[src/rtl/srambank_pkg.sv]
// rtl/srambank_pkg.sv - shared types and bank geometry for SRAM bank controllers
package srambank_pkg;

  typedef enum logic {
    INIT = 1'b0,
    RUN  = 1'b1
  } state_t;

  localparam int BANK_AW = 9;
  localparam int BANK_DW = 20;

endpackage

[src/rtl/rr_arbiter.sv]
// rtl/rr_arbiter.sv - round-robin arbiter: request vector + last-grant pointer -> one-hot grant and index
module rr_arbiter #(
  parameter int N  = 2,
  parameter int PW = (N > 1) ? $clog2(N) : 1
) (
  input  logic [N-1:0]  req,
  input  logic [PW-1:0] ptr,
  output logic [N-1:0]  grant,
  output logic [PW-1:0] idx,
  output logic          any
);

  // Search starts just after the last winner, so the last winner has lowest priority.
  always_comb begin
    grant = '0;
    idx   = '0;
    any   = 1'b0;
    for (int k = 1; k <= N; k++) begin
      if (!any && req[(int'(ptr) + k) % N]) begin
        any                         = 1'b1;
        grant[(int'(ptr) + k) % N]  = 1'b1;
        idx                         = PW'((int'(ptr) + k) % N);
      end
    end
  end

endmodule

[src/rtl/srambank_arbiter.sv]
// rtl/srambank_arbiter.sv - zero-fills one SRAM bank after reset, then round-robin shares it among requesters
module srambank_arbiter
  import srambank_pkg::*;
#(
  parameter int NREQ = 2,
  parameter int AW   = BANK_AW,
  parameter int DW   = BANK_DW
) (
  input  logic             clk,
  input  logic             rst_n,
  input  logic             clr_req,
  output logic             init_done,
  input  logic [NREQ-1:0]  req_valid,
  output logic [NREQ-1:0]  req_ready,
  input  logic [NREQ-1:0]  req_write,
  input  logic [NREQ*AW-1:0] req_addr,
  input  logic [NREQ*DW-1:0] req_wdata,
  output logic [NREQ-1:0]  rsp_valid,
  output logic [DW-1:0]    rsp_data,
  output logic [AW-1:0]    ADDRESS,
  output logic [DW-1:0]    wd,
  output logic             banksel,
  output logic             read,
  output logic             write,
  input  logic [DW-1:0]    dataout
);

  localparam int PW = $clog2(NREQ);

  state_t          state, state_nxt;
  logic [AW-1:0]   clr_ptr;
  logic [PW-1:0]   rr_ptr;
  logic [PW-1:0]   gidx;
  logic [NREQ-1:0] grant;
  logic            gany;
  logic            xfer;

  rr_arbiter #(.N(NREQ), .PW(PW)) u_rr (
    .req   (req_valid),
    .ptr   (rr_ptr),
    .grant (grant),
    .idx   (gidx),
    .any   (gany)
  );

  // The bank latches its read data and holds it until the next read.
  assign rsp_data = dataout;

  always_comb begin
    state_nxt = state;
    init_done = 1'b0;
    req_ready = '0;
    banksel   = 1'b0;
    read      = 1'b0;
    write     = 1'b0;
    ADDRESS   = '0;
    wd        = '0;
    xfer      = 1'b0;
    case (state)
      INIT: begin
        banksel = 1'b1;
        write   = 1'b1;
        ADDRESS = clr_ptr;
        if (clr_ptr == {AW{1'b1}}) state_nxt = RUN;
      end
      RUN: begin
        init_done = 1'b1;
        if (clr_req) begin
          state_nxt = INIT;
        end else if (gany) begin
          xfer      = 1'b1;
          req_ready = grant;
          banksel   = 1'b1;
          write     = req_write[gidx];
          read      = !req_write[gidx];
          ADDRESS   = req_addr[int'(gidx)*AW +: AW];
          wd        = req_wdata[int'(gidx)*DW +: DW];
        end
      end
      default: state_nxt = INIT;
    endcase
  end

  // clr_ptr wraps to 0 on the final fill write, leaving it ready for the next clear.
  always_ff @(posedge clk or negedge rst_n) begin
    if (!rst_n) begin
      state     <= INIT;
      clr_ptr   <= '0;
      rr_ptr    <= PW'(NREQ - 1);
      rsp_valid <= '0;
    end else begin
      state     <= state_nxt;
      rsp_valid <= (xfer && read) ? grant : '0;
      if (state == INIT) clr_ptr <= clr_ptr + 1'b1;
      else               clr_ptr <= '0;
      if (xfer) rr_ptr <= gidx;
    end
  end

endmodule

[config.mk]
export PLATFORM = ihp-sg13g2
export DESIGN_NAME = srambank_arbiter
export DESIGN_NICKNAME = d
export VERILOG_FILES = /design/src/rtl/srambank_pkg.sv /design/src/rtl/rr_arbiter.sv /design/src/rtl/srambank_arbiter.sv
export SDC_FILE = /design/constraint.sdc
export NUM_CORES = 1
export LEC_CHECK = 0
export BUFFER_PORTS_ARGS = -buffer_cell sg13g2_buf_1
export CORE_ASPECT_RATIO = 0.8
export CORE_MARGIN = 17
export CORE_UTILIZATION = 42
export CTS_CLUSTER_DIAMETER = 30
export DETAILED_ROUTE_END_ITERATION = 7
export PLACE_DENSITY = 0.88
export SLEW_MARGIN = 20
export SYNTH_ARGS = -nofsm -noshare
export SYNTH_HDL_FRONTEND = slang
export SYNTH_HIERARCHICAL = 1
export SYNTH_SLANG_ARGS = --single-unit
[constraint.sdc]
create_clock -name clk -period 1.8 [get_ports clk]
set_input_delay 0.09 -clock clk [delete_from_list [all_inputs] [get_ports clk]]
set_output_delay 0.09 -clock clk [all_outputs]
set_load 0.03 [all_outputs]
* Yosys cells after proc, flatten, opt, wreduce, memory -nomap -nowiden
Index checks and enable logic that the tools add are counted.
Storage, ports and cells: flip-flop bits (word level) 13, input bits 85, output and inout bits 57, logic and storage cells 70
Operators by class: add/subtract/negate cells 3, multiply operators 2, $lt $le $gt $ge 5, equality and inequality tests 1, shift operators 2, muxes and demuxes 43, bitwise gates (word level) 4, reductions and logical operators 6
Operator list (number):
- $mux W20 | 3
- $shiftx A40 B7 Y20 | 1
- $mux W9 | 3
- $mux W1 | 25
- $pmux W9 S2 | 1
- $shiftx A18 B6 Y9 | 1
- $mux W2 | 6
- $add A9 B1 Y9 const B | 1
- $eq A9 B9 Y1 const B | 1
- $lt A2 B3 Y1 const B | 2
- $pmux W1 S2 | 3
- $mul A1 B4 Y5 const B | 1
- $ge A2 B1 Y1 const B | 2
- $logic_and A1 B1 Y1 | 4
- $mul A1 B3 Y4 const B | 1
- $add A1 B1 Y1 const B | 2
- $and A1 B1 Y1 const A | 2
- $demux W1 S1 | 2
- $logic_not A1 Y1 | 2
- $lt A1 B2 Y1 const B | 1
- $or A2 B2 Y2 | 1
- $not A1 Y1 | 1

* Logic depth before layout (Yosys ltp)
Gate-level depths: netlist (run 1).
depth after elaboration 17, depth in mapped cells 6, mapped depth without buffers 5

* Hierarchy
The synthesis (run 1) kept the hierarchy.
Modules (own cells, without submodules):
- srambank_arbiter | instances 1, cells an instance 189, area each 2195.4 um^2, seq. area each 636.9 um^2
- rr_arbiter | instances 1, cells an instance 6, area each 49.0 um^2, seq. area each 0.0 um^2

* Worst setup path after synthesis (run 1)
No wires, ideal clock.
kind flip-flop to output port, start register rr_ptr, end output port ADDRESS[0], arrival time 956 ps, required time 1710 ps, setup slack 754 ps, stages on the path, launching flop included 7, buffers on the path 2, cell sequence dfrbpq_1 -> inv_1 -> a21oi_1 -> buf_2 -> buf_2 -> a21oi_1 -> o21ai_1
Between the ends: cells in the longest elaborated chain, start to end 13, elaborated cells between the ends (all ways) 19, classes of those cells add/sub (2); mul (1); shift (1); mux (13); reduce/logical (2)
RTL lines:
- start: declaration | line srambank_arbiter.sv:32 | logic [PW-1:0] rr_ptr;
- start signal: assignment | line srambank_arbiter.sv:89 | rr_ptr <= PW'(NREQ - 1);
- start signal: assignment | line srambank_arbiter.sv:96 | if (xfer) rr_ptr <= gidx;
- $add A1 B1 Y1 | line rr_arbiter.sv:19, rr_arbiter.sv:22
- $mux W1 (implied by the code) (3 in series) | line rr_arbiter.sv:19 | if (!any && req[(int'(ptr) + k) % N]) begin
- $mux W1 | line rr_arbiter.sv:19
- $logic_not A1 Y1 | line rr_arbiter.sv:19
- $logic_and A1 B1 Y1 | line rr_arbiter.sv:19
- $mux W1 (*) | line rr_arbiter.sv:19
- named net gidx | line srambank_arbiter.sv:33 | logic [PW-1:0] gidx;
- $mul A1 B4 Y5 (*) | line srambank_arbiter.sv:76 | ADDRESS = req_addr[int'(gidx)*AW +: AW];
- $shiftx A18 B6 Y9 (*) | line srambank_arbiter.sv:76
- $mux W9 (*) | line srambank_arbiter.sv:70 | end else if (gany) begin
- $mux W9 (*) | line srambank_arbiter.sv:68 | if (clr_req) begin
- $pmux W9 S2 (*) | line srambank_arbiter.sv:59 | case (state)
- end: declaration | line srambank_arbiter.sv:20 | output logic [AW-1:0] ADDRESS,
Mark *: on every way through the listed nets, which the timed path passes. The rest lies on a longest branch. The select of a mux whose other input is x is not followed.

* Worst setup path after layout (run 1)
start register rr_ptr, end output port wd[13]
Between the ends: cells in the longest elaborated chain, start to end 13, elaborated cells between the ends (all ways) 19, classes of those cells add/sub (2); mul (1); shift (1); mux (13); reduce/logical (2)
RTL lines:
- $add A1 B1 Y1 | line rr_arbiter.sv:19, rr_arbiter.sv:22
- $mux W1 (implied by the code) (3 in series) | line rr_arbiter.sv:19
- $mux W1 | line rr_arbiter.sv:19
- $logic_not A1 Y1 | line rr_arbiter.sv:19
- $logic_and A1 B1 Y1 | line rr_arbiter.sv:19
- $mux W1 (*) | line rr_arbiter.sv:19
- named net gidx | line srambank_arbiter.sv:33
- $mul A1 B3 Y4 (*) | line srambank_arbiter.sv:77 | wd = req_wdata[int'(gidx)*DW +: DW];
- $shiftx A40 B7 Y20 (*) | line srambank_arbiter.sv:77
- $mux W20 (*) | line srambank_arbiter.sv:70
- $mux W20 (*) | line srambank_arbiter.sv:68
- $mux W20 (*) | line srambank_arbiter.sv:59
- end: declaration | line srambank_arbiter.sv:21 | output logic [DW-1:0] wd,
Marks and branches as above.

==> summary.txt, run 1 <==
Synth
  • Post-synthesis mux area share: 3.234%
  • Synth Net Count: 280
  • Mapped Area: 2244 um^2
  • FF+latch count, synth: 13
  • Simple-Gate Fraction of Synth Area: 35.57%
  • Post-synthesis compound-gate area fraction: 16.98%
  • Mapped Cells: 195
  • Sequential-to-total area share from yosys stat: 28.38%
  • Largest family of logic cells by synthesized area: simple AND/OR/NAND/NOR gates
  • Synth unique cells: 23
  • Syn_area_per_cell: 11.51 um^2
  • Xor/xnor share of the synthesized area: 2.587%
  • Ys Warns: 4

Floorplanning
  • Initial Util: 45.75%
  • Die height: 99.39 um
  • Num rows: 16
  • Die Area: 11500 um^2
  • Die Span X: 115.7 um
  • I/O pins: 142
  • Tap Cells: 0
  • CORE AREA: 4906 um^2

Critical path
  • CP arrival: 1.44 ns
  • Crit start category: flop
  • Register-to-Register Path Depth: 3
  • Crit path from: rr_ptr$_DFFE_PN1P_
  • CP Max Fanout: 8
  • Setup crit end: wd[13]
  • Crit Path Class: flop to output pin
  • Reg2reg end: clr_ptr[7]$_DFF_PN0_
  • Critical R2R Launch: clr_ptr[0]$_DFF_PN0_
  • FF-to-FF setup slack: 0.83 ns
  • Critical Path RT: 1.71 ns
  • Worst Setup End Kind: output pin

Finish
  • N_diodes: 0
  • Commonest non-fill, non-tap cell in the layout: buf_1
  • Nets: 371
  • Commonest cells after routing, fill and taps aside: buf_1 (120), nand2b_1 (35), a21oi_1 (31), nand2_1 (24), dfrbpq_1 (13)
  • Area growth, synth to finish: 28.94%
  • Share of layout cells above drive strength 1: 1.404%

Job
  • Max Cap Viol: 0

Clock network
  • Clock root buffer: buf_4
  • H-tree Lvls: 1
  • Post-CTS Setup Bufs: 0
  • Clock tree from TritonCTS: done
  • Clock-pin slew on the worst setup and hold paths: 0.05 ns
  • Clock Latency Late Sink: 0.18 ns
  • Post-cts sizing count: 0
  • Cts hold-fix bufs: 0
  • Max Root-Sink Buffers: 2
  • # clock sinks: 13
  • TritonCTS Buffers: 3

Power and ir drop
  • Maximum vdd ir drop: 5.473 mV
  • Power density over the cells: 352.0 nW/um^2
  • Leakage dissipation: 136.7 nW
  • Final Power: 1.019 mW

Place
  • Pre-CTS worst setup slack: 0.4648 ns
  • Final HPWL DP: 5.687 mm
  • Placer Congestion: 0.5882
  • Port Buffers: 101

Global routing
  • Largest net degree at the start of global routing: 9
  • First-pass GRT wire length: 10.20 mm
  • Number of global-route vias before repair: 1504
  • Total gr overflow: 0
  • Antenna violations before repair: 0
  • GRT Total Usage: 8.027%

STA
  • Clk_skew: 0.0004009 ns
  • Worst slew margin: 92.18%
  • Final setup viols: 0
  • Final Max Slew Viols: 0
  • Max Freq: 654.5 MHz
  • Final hold vios: 0
  • Tmin final: 1.528 ns
  • Max-fanout violation count: 0
  • Final WS setup: 0.2721 ns
  • Setup_tns: 0 ns
  • RSZ-0062 raised after global routing: false
  • Final cycle utilization of the critical path: 84.88%
  • Worst-Margin Slew: 0.1962 ns

Detailed routing
  • Routed WL: 6.408 mm
  • Metal4 Wirelength: 217 um
  • DR pass1 iterations: 4
  • Initial drt markers: 80
  • Metal3 WL: 2.464 mm
  • Metal2 wire length: 3.726 mm
  • Wire per inst: 22.48 um
  • DRC: 0
  • DR vias: 1499
  • Vias per cell: 5.260
  • Antenna Nets Post-Route: 0

Worst hold path
  • Tightest Hold Check Type: input port to flop
  • Hold Path Stages: 3

Outcome
  • Outcome: complete, no violations
==> state kept, by name (all words and copies together) (netlist names) <==
register   count
clr_ptr        9
state          1
rr_ptr         1
rsp_valid      2
==> cells in the mapped netlist <==
| library cell | n | area (um^2) |
|---|---|---|
| buf_1 | 29 | 210.5 |
| nand3_1 | 4 | 36.29 |
| dfrbpq_1 | 13 | 636.9 |
| o21ai_1 | 11 | 99.79 |
| mux2_1 | 4 | 72.58 |
| nand3b_1 | 1 | 12.70 |
| nor3_1 | 2 | 18.14 |
| nand2_1 | 24 | 174.2 |
| or2_1 | 1 | 9.072 |
| nor2_1 | 11 | 79.83 |
| or3_1 | 1 | 12.70 |
| a21oi_1 | 31 | 281.2 |
| xor2_1 | 2 | 29.03 |
| xnor2_1 | 2 | 29.03 |
| and2_1 | 1 | 9.072 |
| buf_8 | 1 | 23.59 |
| buf_2 | 4 | 36.29 |
| nand4_1 | 2 | 21.77 |
| and2_2 | 1 | 10.89 |
| nand2b_1 | 35 | 317.5 |
| nor2b_1 | 9 | 81.65 |
| inv_1 | 5 | 27.22 |
| and4_1 | 1 | 14.52 |
==> cell families (layout without fill, tap and decap cells) <==
| family | Yosys count | in the layout |
|---|---|---|
| muxes | 4 | 4 |
| buffers and inverters | 39 | 129 |
| DFF | 13 | 13 |
| AOI/OAI and AO/OA | 42 | 42 |
| and+or+nand+nor | 93 | 93 |
| xor gates and xnor gates | 4 | 4 |
==> power breakdown <==
group / switching, mW / internal [mW]
Combinational: 0.199 / 0.142
Clock: 0.0624 / 0.0632
Sequential: 0.0599 / 0.492
Total: 0.321 / 0.698
==> critical path: stages (launching register included) <==
cell	delay [ns]
dfrbpq_1	0.19
inv_1	0.04
a21oi_1	0.16
buf_1	0.20
buf_1	0.18
buf_1	0.17
nand2_1	0.07
a21oi_1	0.08
buf_1	0.17
==> routing by layer <==
layer	vias to the layer above	global-route usage, %	share of wire, %
Metal3	48	11.07	38
Metal5	-	0	0
Metal2	651	22.85	58
Metal4	0	0.2193	3.4
Metal1	800	-	-
==> through the flow <==
stage	hold WS, ns	utilization (%)	instance area, um^2	std cells
2_1_floorplan	0.1870	-	2244	195
3_3_place_gp	0.1801	57.99	2845	281
3_5_place_dp	0.1801	57.99	2845	281
4_1_cts	0.1281	58.99	2894	285
5_1_grt	0.1361	58.99	2894	285
6_report	0.1311	58.99	2894	285
==> how the worst min path moves through the flow <==
stage | from | to | slack (ns)
after floorplan | rst_n | clr_ptr[0]$_DFF_PN0_ | 0.19
after global placement | dataout[15] | rsp_data[15] | 0.18
after detailed placement | dataout[15] | rsp_data[15] | 0.18
after CTS | clr_req | state$_DFF_PN0_ | 0.13
after global routing | clr_req | state$_DFF_PN0_ | 0.14
final | clr_req | state$_DFF_PN0_ | 0.13
==> cell type report <==
cell class                      instances  area (um^2)
Multi-Input combinational cell        143         1310
Inverter                                5        27.22
Clock inverter                          1        5.443
Clock buffer                            3        43.55
Fill cell                             293         2012
Sequential cell                        13        636.9
Timing Repair Buffer                  120        870.9
No activity file was read; power rests on OpenSTA's default activity.
==> inputs of run 2 (changes only) <==
--- a/config.mk
+++ b/config.mk
@@ -5,13 +5,14 @@
 export SDC_FILE = /design/constraint.sdc
 export NUM_CORES = 1
 export LEC_CHECK = 0
+export ABC_AREA = 1
 export BUFFER_PORTS_ARGS = -buffer_cell sg13g2_buf_1
 export CORE_ASPECT_RATIO = 0.8
 export CORE_MARGIN = 17
-export CORE_UTILIZATION = 42
+export CORE_UTILIZATION = 39
 export CTS_CLUSTER_DIAMETER = 30
 export DETAILED_ROUTE_END_ITERATION = 7
-export PLACE_DENSITY = 0.88
+export PLACE_DENSITY = 0.83
 export SLEW_MARGIN = 20
 export SYNTH_ARGS = -nofsm -noshare
 export SYNTH_HDL_FRONTEND = slang
==> constraint.sdc (replaced) <==
create_clock -name clk -period 1.55 [get_ports clk]
set_input_delay 0.0775 -clock clk [delete_from_list [all_inputs] [get_ports clk]]
set_output_delay 0.0775 -clock clk [all_outputs]
set_load 0.03 [all_outputs]
==> run 2 against run 1 <==
  * Critical endpoint is now wd[17]
  * Combinational power rose by 27%
  * Synthesized cell count grew 4.1%
  * Highest routed layer is now Metal5
  * Die area grew 4.2%
  * Clock power increased by 17%
  * Clock skew rose by 0.0030 ns
  * Via count down 2.3%
  * Critical path type unchanged
==> summary.txt, run 2 <==
Finish
  • Fillers: 335 (+14%)
  • Multi-input logic area: 1228 um^2 (-6.2%)
  • Commonest cells after routing, fill and taps aside: buf_1 (119), nor2_1 (32), a21oi_1 (31), nor2b_1 (30), nand2_1 (14)
  • Top reg by flops: clr_ptr
  • Nets: 383 (+3.2%)
  • Top Registers: clr_ptr: 9 flops, rsp_valid: 2 flops
  • Share of layout cells above drive strength 1: 6.397% (+5.0 points)
  • Max reg flops: 9 (unchanged)
  • Area growth, synth to finish: 32.49%
  • Register area: 636.9 um^2 (unchanged)
  • Commonest non-fill, non-tap cell in the layout: buf_1
  • N_diodes: 0 (unchanged)

Synth
  • Ys Warns: 4 (unchanged)
  • Synth top area share: 28.79% (+0.42 points)
  • Top cell type by total area after synthesis: dfrbpq_1
  • Sequential-to-total area share from yosys stat: 28.79% (+0.42 points)
  • Mapped Area: 2212 um^2 (-1.5%)
  • FF+latch count, synth: 13 (unchanged)
  • Most used DFF post-synth: dfrbpq_1
  • Synth unique cells: 19 (-17%)
  • Most frequent cells after synthesis: nor2_1 (32), a21oi_1 (31), buf_1 (30), nor2b_1 (30), nand2_1 (14)
  • Largest cells by area after synthesis: dfrbpq_1 (29%), a21oi_1 (13%), nor2b_1 (12%)
  • Syn_area_per_cell: 10.90 um^2 (-5.3%)
  • Synth Net Count: 288 (+2.9%)
  • Most numerous cell in the Yosys netlist: nor2_1
  • Mapped Cells: 203 (+4.1%)

Worst hold path
  • Tightest Hold Check Type: input port to flop
  • Hold Path Stages: 3 (unchanged)

Global routing
  • Number of global-route vias before repair: 1534 (+2.0%)
  • Total gr overflow: 0 (unchanged)
  • First-pass GRT wire length: 9.777 mm (-4.2%)
  • Antenna violations before repair: 0 (unchanged)
  • GRT Total Usage: 7.165% (-0.86 points)
  • Largest net degree at the start of global routing: 9 (unchanged)

STA
  • Final setup viols: 0 (unchanged)
  • Setup_tns: 0 ns (unchanged)
  • Final WS setup: 0.1339 ns (-0.1382 ns)
  • Worst slew margin: 91.83% (-0.34 points)
  • Clk_skew: 0.003361 ns (+0.002960 ns)
  • Tmin final: 1.416 ns
  • Final Max Slew Viols: 0 (unchanged)
  • Max-fanout violation count: 0 (unchanged)
  • Final hold vios: 0 (unchanged)
  • Final cycle utilization of the critical path: 91.36%
  • Worst-Margin Slew: 0.2048 ns (+0.008598 ns)
  • WHS: 0.1153 ns (-0.01587 ns)
  • Max Freq: 706.2 MHz
  • RSZ-0062 raised after global routing: false

Power and ir drop
  • Leakage dissipation: 164.8 nW (+21%)
  • Power density over the cells: 414.0 nW/um^2 (+18%)
  • Maximum vdd ir drop: 2.387 mV (-56%)

Critical path
  • Critical path buffer and inverter count: 6 (+1)
  • Crit start category: flop
  • CP Max Fanout: 8 (unchanged)
  • Register-to-Register Path Depth: 9 (+6)
  • Critical path cell sequence: inv_1 > a21oi_2 > buf_8 > buf_2 > buf_2 > buf_1 > a21oi_1 > nor2_1 > buf_1
  • Slowest CP cell: dfrbpq_1
  • Worst Setup End Kind: output pin
  • Critical Path RT: 1.47 ns (-0.24 ns)
  • Crit Path Class: flop to output pin
  • Crit path max-delay family: buffers and inverters
  • CP arrival: 1.34 ns (-0.10 ns)
  • Crit. path cell count: 9 (+1)
  • Max incr delay on CP: 0.19 ns (about the same)

Floorplanning
  • Die Area: 11980 um^2 (+4.2%)
  • Die height: 101.4 um (+2.0%)
  • Die Span X: 118.2 um (+2.1%)
  • Tap Cells: 0 (unchanged)
  • Num rows: 17 (+1)
  • I/O pins: 142 (unchanged)
  • CORE AREA: 5367 um^2 (+9.4%)
  • Initial Util: 41.21% (-4.5 points)

Place
  • Placer Congestion: 0.5628 (-4.3%)
  • Pre-CTS worst setup slack: 0.2468 ns (-0.2180 ns)
  • Final HPWL DP: 5.591 mm (-1.7%)
  • Port Buffers: 101 (unchanged)

Detailed routing
  • DRC: 0 (unchanged)
  • Routed WL: 6.330 mm (-1.2%)
  • DR vias: 1464 (-2.3%)
  • Antenna Nets Post-Route: 0 (unchanged)
  • Vias per cell: 4.929 (-6.3%)
  • DR pass1 iterations: 4 (unchanged)
  • Initial drt markers: 66 (-18%)
  • Wire per inst: 21.31 um (-5.2%)

Clock network
  • H-tree Lvls: 1 (unchanged)
  • TritonCTS Buffers: 3 (unchanged)
  • Post-CTS Setup Bufs: 0 (unchanged)
  • Clock root buffer: buf_4
  • Clock-pin slew on the worst setup and hold paths: 0.05 ns (about the same)
  • Clock Latency Late Sink: 0.18 ns (about the same)
  • # clock sinks: 13 (unchanged)
  • Max Root-Sink Buffers: 2 (unchanged)
  • Clock tree from TritonCTS: done

Outcome
  • Outcome: complete, no violations

Job
  • Max Cap Viol: 0 (unchanged)
[run 2: tightest hold or removal path: stages]
cell	delay, ns
buf_1	0.06
nand2b_1	0.08
nand2_1	0.05
[run 2: worst paths after layout]
path | slack [ns] | end | from
max reg2reg | 0.43 | rsp_valid[0]$_DFF_PN0_ | rr_ptr$_DFFE_PN1P_
min in group asynchronous | 0.23 | clr_ptr[0]$_DFF_PN0_ | rst_n
min reg2reg | 0.31 | clr_ptr[2]$_DFF_PN0_ | clr_ptr[2]$_DFF_PN0_
max in group asynchronous | 1.06 | clr_ptr[5]$_DFF_PN0_ | rst_n
max | 0.13 | wd[17] | rr_ptr$_DFFE_PN1P_
min | 0.12 | state$_DFF_PN0_ | clr_req
[run 2: area by class of cell]
type	count	area share, %
clock buffers	3	1.486
clock inverters	1	0.1858
inverters	16	3.467
multi-input cells	141	41.92
flip-flops and latches	13	21.73
repair buffers	123	31.21
[run 2: logic make-up after synthesis]
family	count (synthesis)	synth area share [%]
AND/OR/NAND/NOR	97	36.92
AO/OA/AOI/OAI	44	18.62
flip-flops	13	28.79
buffers and inverters	49	15.67
[run 2: layer usage]
layer | part of all wire (%) | vias to the layer above | wire, um | track usage, %
Metal1 | - | 822 | - | -
Metal2 | 56 | 612 | 3540 | 17.82
Metal3 | 42 | 28 | 2683 | 11.46
Metal4 | 1.6 | 2 | 101 | 0.1162
Metal5 | 0.079 | - | 5 | 0
[run 2: metrics by stage]
| stage | instance area (um^2) | cells | power, mW | util [%] |
|---|---|---|---|---|
| finish | 2930 | 297 | 1.213 | 54.60 |
| global route | 2930 | 297 | 1.290 | 54.60 |
| CTS | 2927 | 297 | 1.219 | 54.53 |
| detailed placement | 2878 | 293 | 1.073 | 53.62 |
| global placement | 2870 | 292 | 1.060 | 53.48 |
| floorplan | 2212 | 203 | 0.9620 | - |
[run 2: where the power goes]
part | switching (mW) | internal, mW
logic | 0.260 | 0.171
registers | 0.0542 | 0.580
clock network | 0.0732 | 0.0734
total | 0.388 | 0.825
[run 2: timing repair]
action                     in CTS  in global routing
hold buffers                    0                  0
setup endpoints to repair       0                  8
gates resized for setup         0                  2
==> inputs of run 3 (changes only) <==
--- a/config.mk
+++ b/config.mk
@@ -10,6 +10,7 @@
 export CORE_ASPECT_RATIO = 0.8
 export CORE_MARGIN = 17
 export CORE_UTILIZATION = 39
+export CTS_BUF_LIST = sg13g2_buf_8
 export CTS_CLUSTER_DIAMETER = 30
 export DETAILED_ROUTE_END_ITERATION = 7
 export PLACE_DENSITY = 0.83
==> run 3 against run 2 <==
  * Combinational power about the same
  * Clock power increased by 54%
  * Sequential power about the same
  * First-iteration DRC count increased by 1.5%
  * Power increased by 6.7%
  * Critical path depth unchanged
  * Final cell count unchanged
  * Non-clock buffer count unchanged
  * Via count about the same
  * Largest cell class unchanged
==> summary.txt, run 3 (synthesis gave the netlist of run 2 again) <==
Critical path
  • CP Max Fanout: 8 (unchanged)
  • Critical Path RT: 1.47 ns (about the same)
  • Crit start category: flop
  • Worst Setup End Kind: output pin
  • FF-to-FF setup slack: 0.44 ns (about the same)
  • CP arrival: 1.28 ns (-0.06 ns)
  • Crit Path Class: flop to output pin

Floorplanning
  • Num rows: 17 (unchanged)
  • Die Span X: 118.2 um (unchanged)
  • Die Area: 11980 um^2 (unchanged)
  • CORE AREA: 5367 um^2 (unchanged)
  • I/O pins: 142 (unchanged)
  • Tap Cells: 0 (unchanged)
  • Initial Util: 41.21% (unchanged)
  • Die height: 101.4 um (unchanged)

Outcome
  • Outcome: complete, no violations

STA
  • RSZ-0062 raised after global routing: false
  • Max-fanout violation count: 0 (unchanged)
  • Max Freq: 736.5 MHz (+4.3%)
  • Worst slew margin: 91.87% (about the same)
  • Tmin final: 1.358 ns (-0.05821 ns)
  • Setup_tns: 0 ns (unchanged)
  • Worst-Margin Slew: 0.2040 ns (-0.0008392 ns)
  • Final Max Slew Viols: 0 (unchanged)
  • Final WS setup: 0.1921 ns (+0.05821 ns)
  • Final hold vios: 0 (unchanged)
  • Final cycle utilization of the critical path: 87.60% (-3.8 points)
  • Final setup viols: 0 (unchanged)
  • Clk_skew: 0.002611 ns (-0.0007507 ns)

Place
  • Final HPWL DP: 5.591 mm (unchanged)
  • Placer Congestion: 0.5628 (unchanged)
  • Port Buffers: 101 (unchanged)
  • Placed insts: 293 (unchanged)
  • Pre-CTS worst setup slack: 0.2468 ns (unchanged)

Detailed routing
  • Routed WL: 6.321 mm (-0.14%)
  • Vias per cell: 4.933 (about the same)
  • DR pass1 iterations: 4 (unchanged)
  • DR vias: 1465 (+0.068%)
  • DRC: 0 (unchanged)
  • Wire per inst: 21.28 um (-0.14%)
  • Antenna Nets Post-Route: 0 (unchanged)
  • Initial drt markers: 67 (+1.5%)

Finish
  • Top reg by flops: clr_ptr
  • Post-route insts no fill: 297 (unchanged)
  • Area growth, synth to finish: 33.63%
  • N_diodes: 0 (unchanged)
  • Share of layout cells above drive strength 1: 6.061% (-0.34 points)
  • Nets: 383 (unchanged)
  • Commonest cells after routing, fill and taps aside: buf_1 (120), nor2_1 (32), a21oi_1 (31), nor2b_1 (30), nand2_1 (14)
  • Fillers: 331 (-1.2%)
  • Top Registers: clr_ptr: 9 flops, rsp_valid: 2 flops
  • Multi-input logic area: 1228 um^2 (unchanged)
  • Commonest non-fill, non-tap cell in the layout: buf_1
  • Register area: 636.9 um^2 (unchanged)
  • Max reg flops: 9 (unchanged)

Power and ir drop
  • Sequential share of power: 49.2% (-3.1 points)
  • Clock power share: 17.5% (+5.4 points)
  • Maximum vdd ir drop: 2.208 mV (-7.5%)
  • Sw Pwr: 0.3956 mW (+2.0%)
  • Sw frac: 30.57% (-1.4 points)
  • Leakage dissipation: 164.6 nW (-0.13%)
  • Internal: 0.8986 mW (+8.9%)
  • Power density over the cells: 437.9 nW/um^2 (+5.8%)
  • Comb pwr share: 33.3% (-2.3 points)

Worst hold path
  • Tightest Hold Check Type: input port to output pin

Global routing
  • GRT Total Usage: 7.215% (+0.051 points)
  • Largest net degree at the start of global routing: 9 (unchanged)
  • Total gr overflow: 0 (unchanged)
  • First-pass GRT wire length: 9.792 mm (+0.15%)
  • Number of global-route vias before repair: 1534 (unchanged)
  • Antenna violations before repair: 0 (unchanged)

Clock network
  • Clock-pin slew on the worst setup and hold paths: 0.03 ns (-0.02 ns)
  • TritonCTS Buffers: 3 (unchanged)
  • H-tree Lvls: 1 (unchanged)
  • Clock Latency Late Sink: 0.13 ns (-0.05 ns)
  • Clock tree from TritonCTS: done
  • Max Root-Sink Buffers: 2 (unchanged)
  • Clock root buffer: buf_8
  • Cts hold-fix bufs: 0 (unchanged)
  • # clock sinks: 13 (unchanged)

Job
  • Max Cap Viol: 0 (unchanged)
[run 3: cell types whose count changed in the layout (fill, tap and decap cells not counted)]
cell   before  now
buf_4       3    0
buf_1     119  120
buf_8       1    4
buf_2       3    2
[run 3: stage by stage]
step | util [%] | instance area (um^2) | total power [mW] | hold slack [ns]
detailed placement | 53.62 | 2878 | 1.073 | 0.1551
finish | 55.07 | 2956 | 1.294 | 0.1550
global placement | 53.48 | 2870 | 1.060 | 0.1551
floorplan | - | 2212 | 0.9620 | 0.1745
global route | 55.07 | 2956 | 1.374 | 0.1552
CTS | 55.04 | 2954 | 1.301 | 0.1551
[run 3: final timing paths]
check	end	from	depth (start not counted)
max in group asynchronous	clr_ptr[5]$_DFF_PN0_	rst_n	2
worst min-delay path	rsp_data[19]	dataout[19]	0
worst max-delay path	wd[17]	rr_ptr$_DFFE_PN1P_	9
min in group asynchronous	clr_ptr[0]$_DFF_PN0_	rst_n	1
worst max register to register	rsp_valid[0]$_DFF_PN0_	rr_ptr$_DFFE_PN1P_	9
worst min register to register	clr_ptr[2]$_DFF_PN0_	clr_ptr[2]$_DFF_PN0_	2
[run 3: power by group through the flow]
stage                     registers [mW]  logic (mW)  clock network [mW]
after global placement             0.639       0.421                   0
after global routing               0.649       0.483               0.242
after detailed placement           0.641       0.432                   0
after CTS                          0.637       0.434               0.230
after floorplan                    0.627       0.335                   0
final                              0.636       0.431               0.227
[run 3: per-layer routing]
metal	GRT usage, %	share of wire [%]	vias up	wire length, um
Metal1	-	-	823	-
Metal2	17.93	56	616	3533
Metal3	11.55	43	24	2688
Metal4	0.1162	1.5	2	94
Metal5	0	0.079	-	5
[run 3: area by class of cell]
class	instances	share of cell area (%)
multi-input cells	141	41.56
repair buffers	123	30.88
flip-flops and latches	13	21.55
inverters	16	3.438
clock buffers	3	2.394
clock inverters	1	0.1842
[run 3: timing repair]
item                                    in CTS  in global routing
gates resized for setup                      0                  1
endpoints found under the setup margin       0                  4
setup buffers                                0                  0
[run 3: critical path: stages, from the launching register on]
cell,delay [ns]
dfrbpq_1,0.18
inv_1,0.06
a21oi_2,0.13
buf_8,0.11
buf_2,0.12
buf_2,0.12
buf_1,0.14
a21oi_1,0.08
nor2_1,0.06
buf_1,0.16
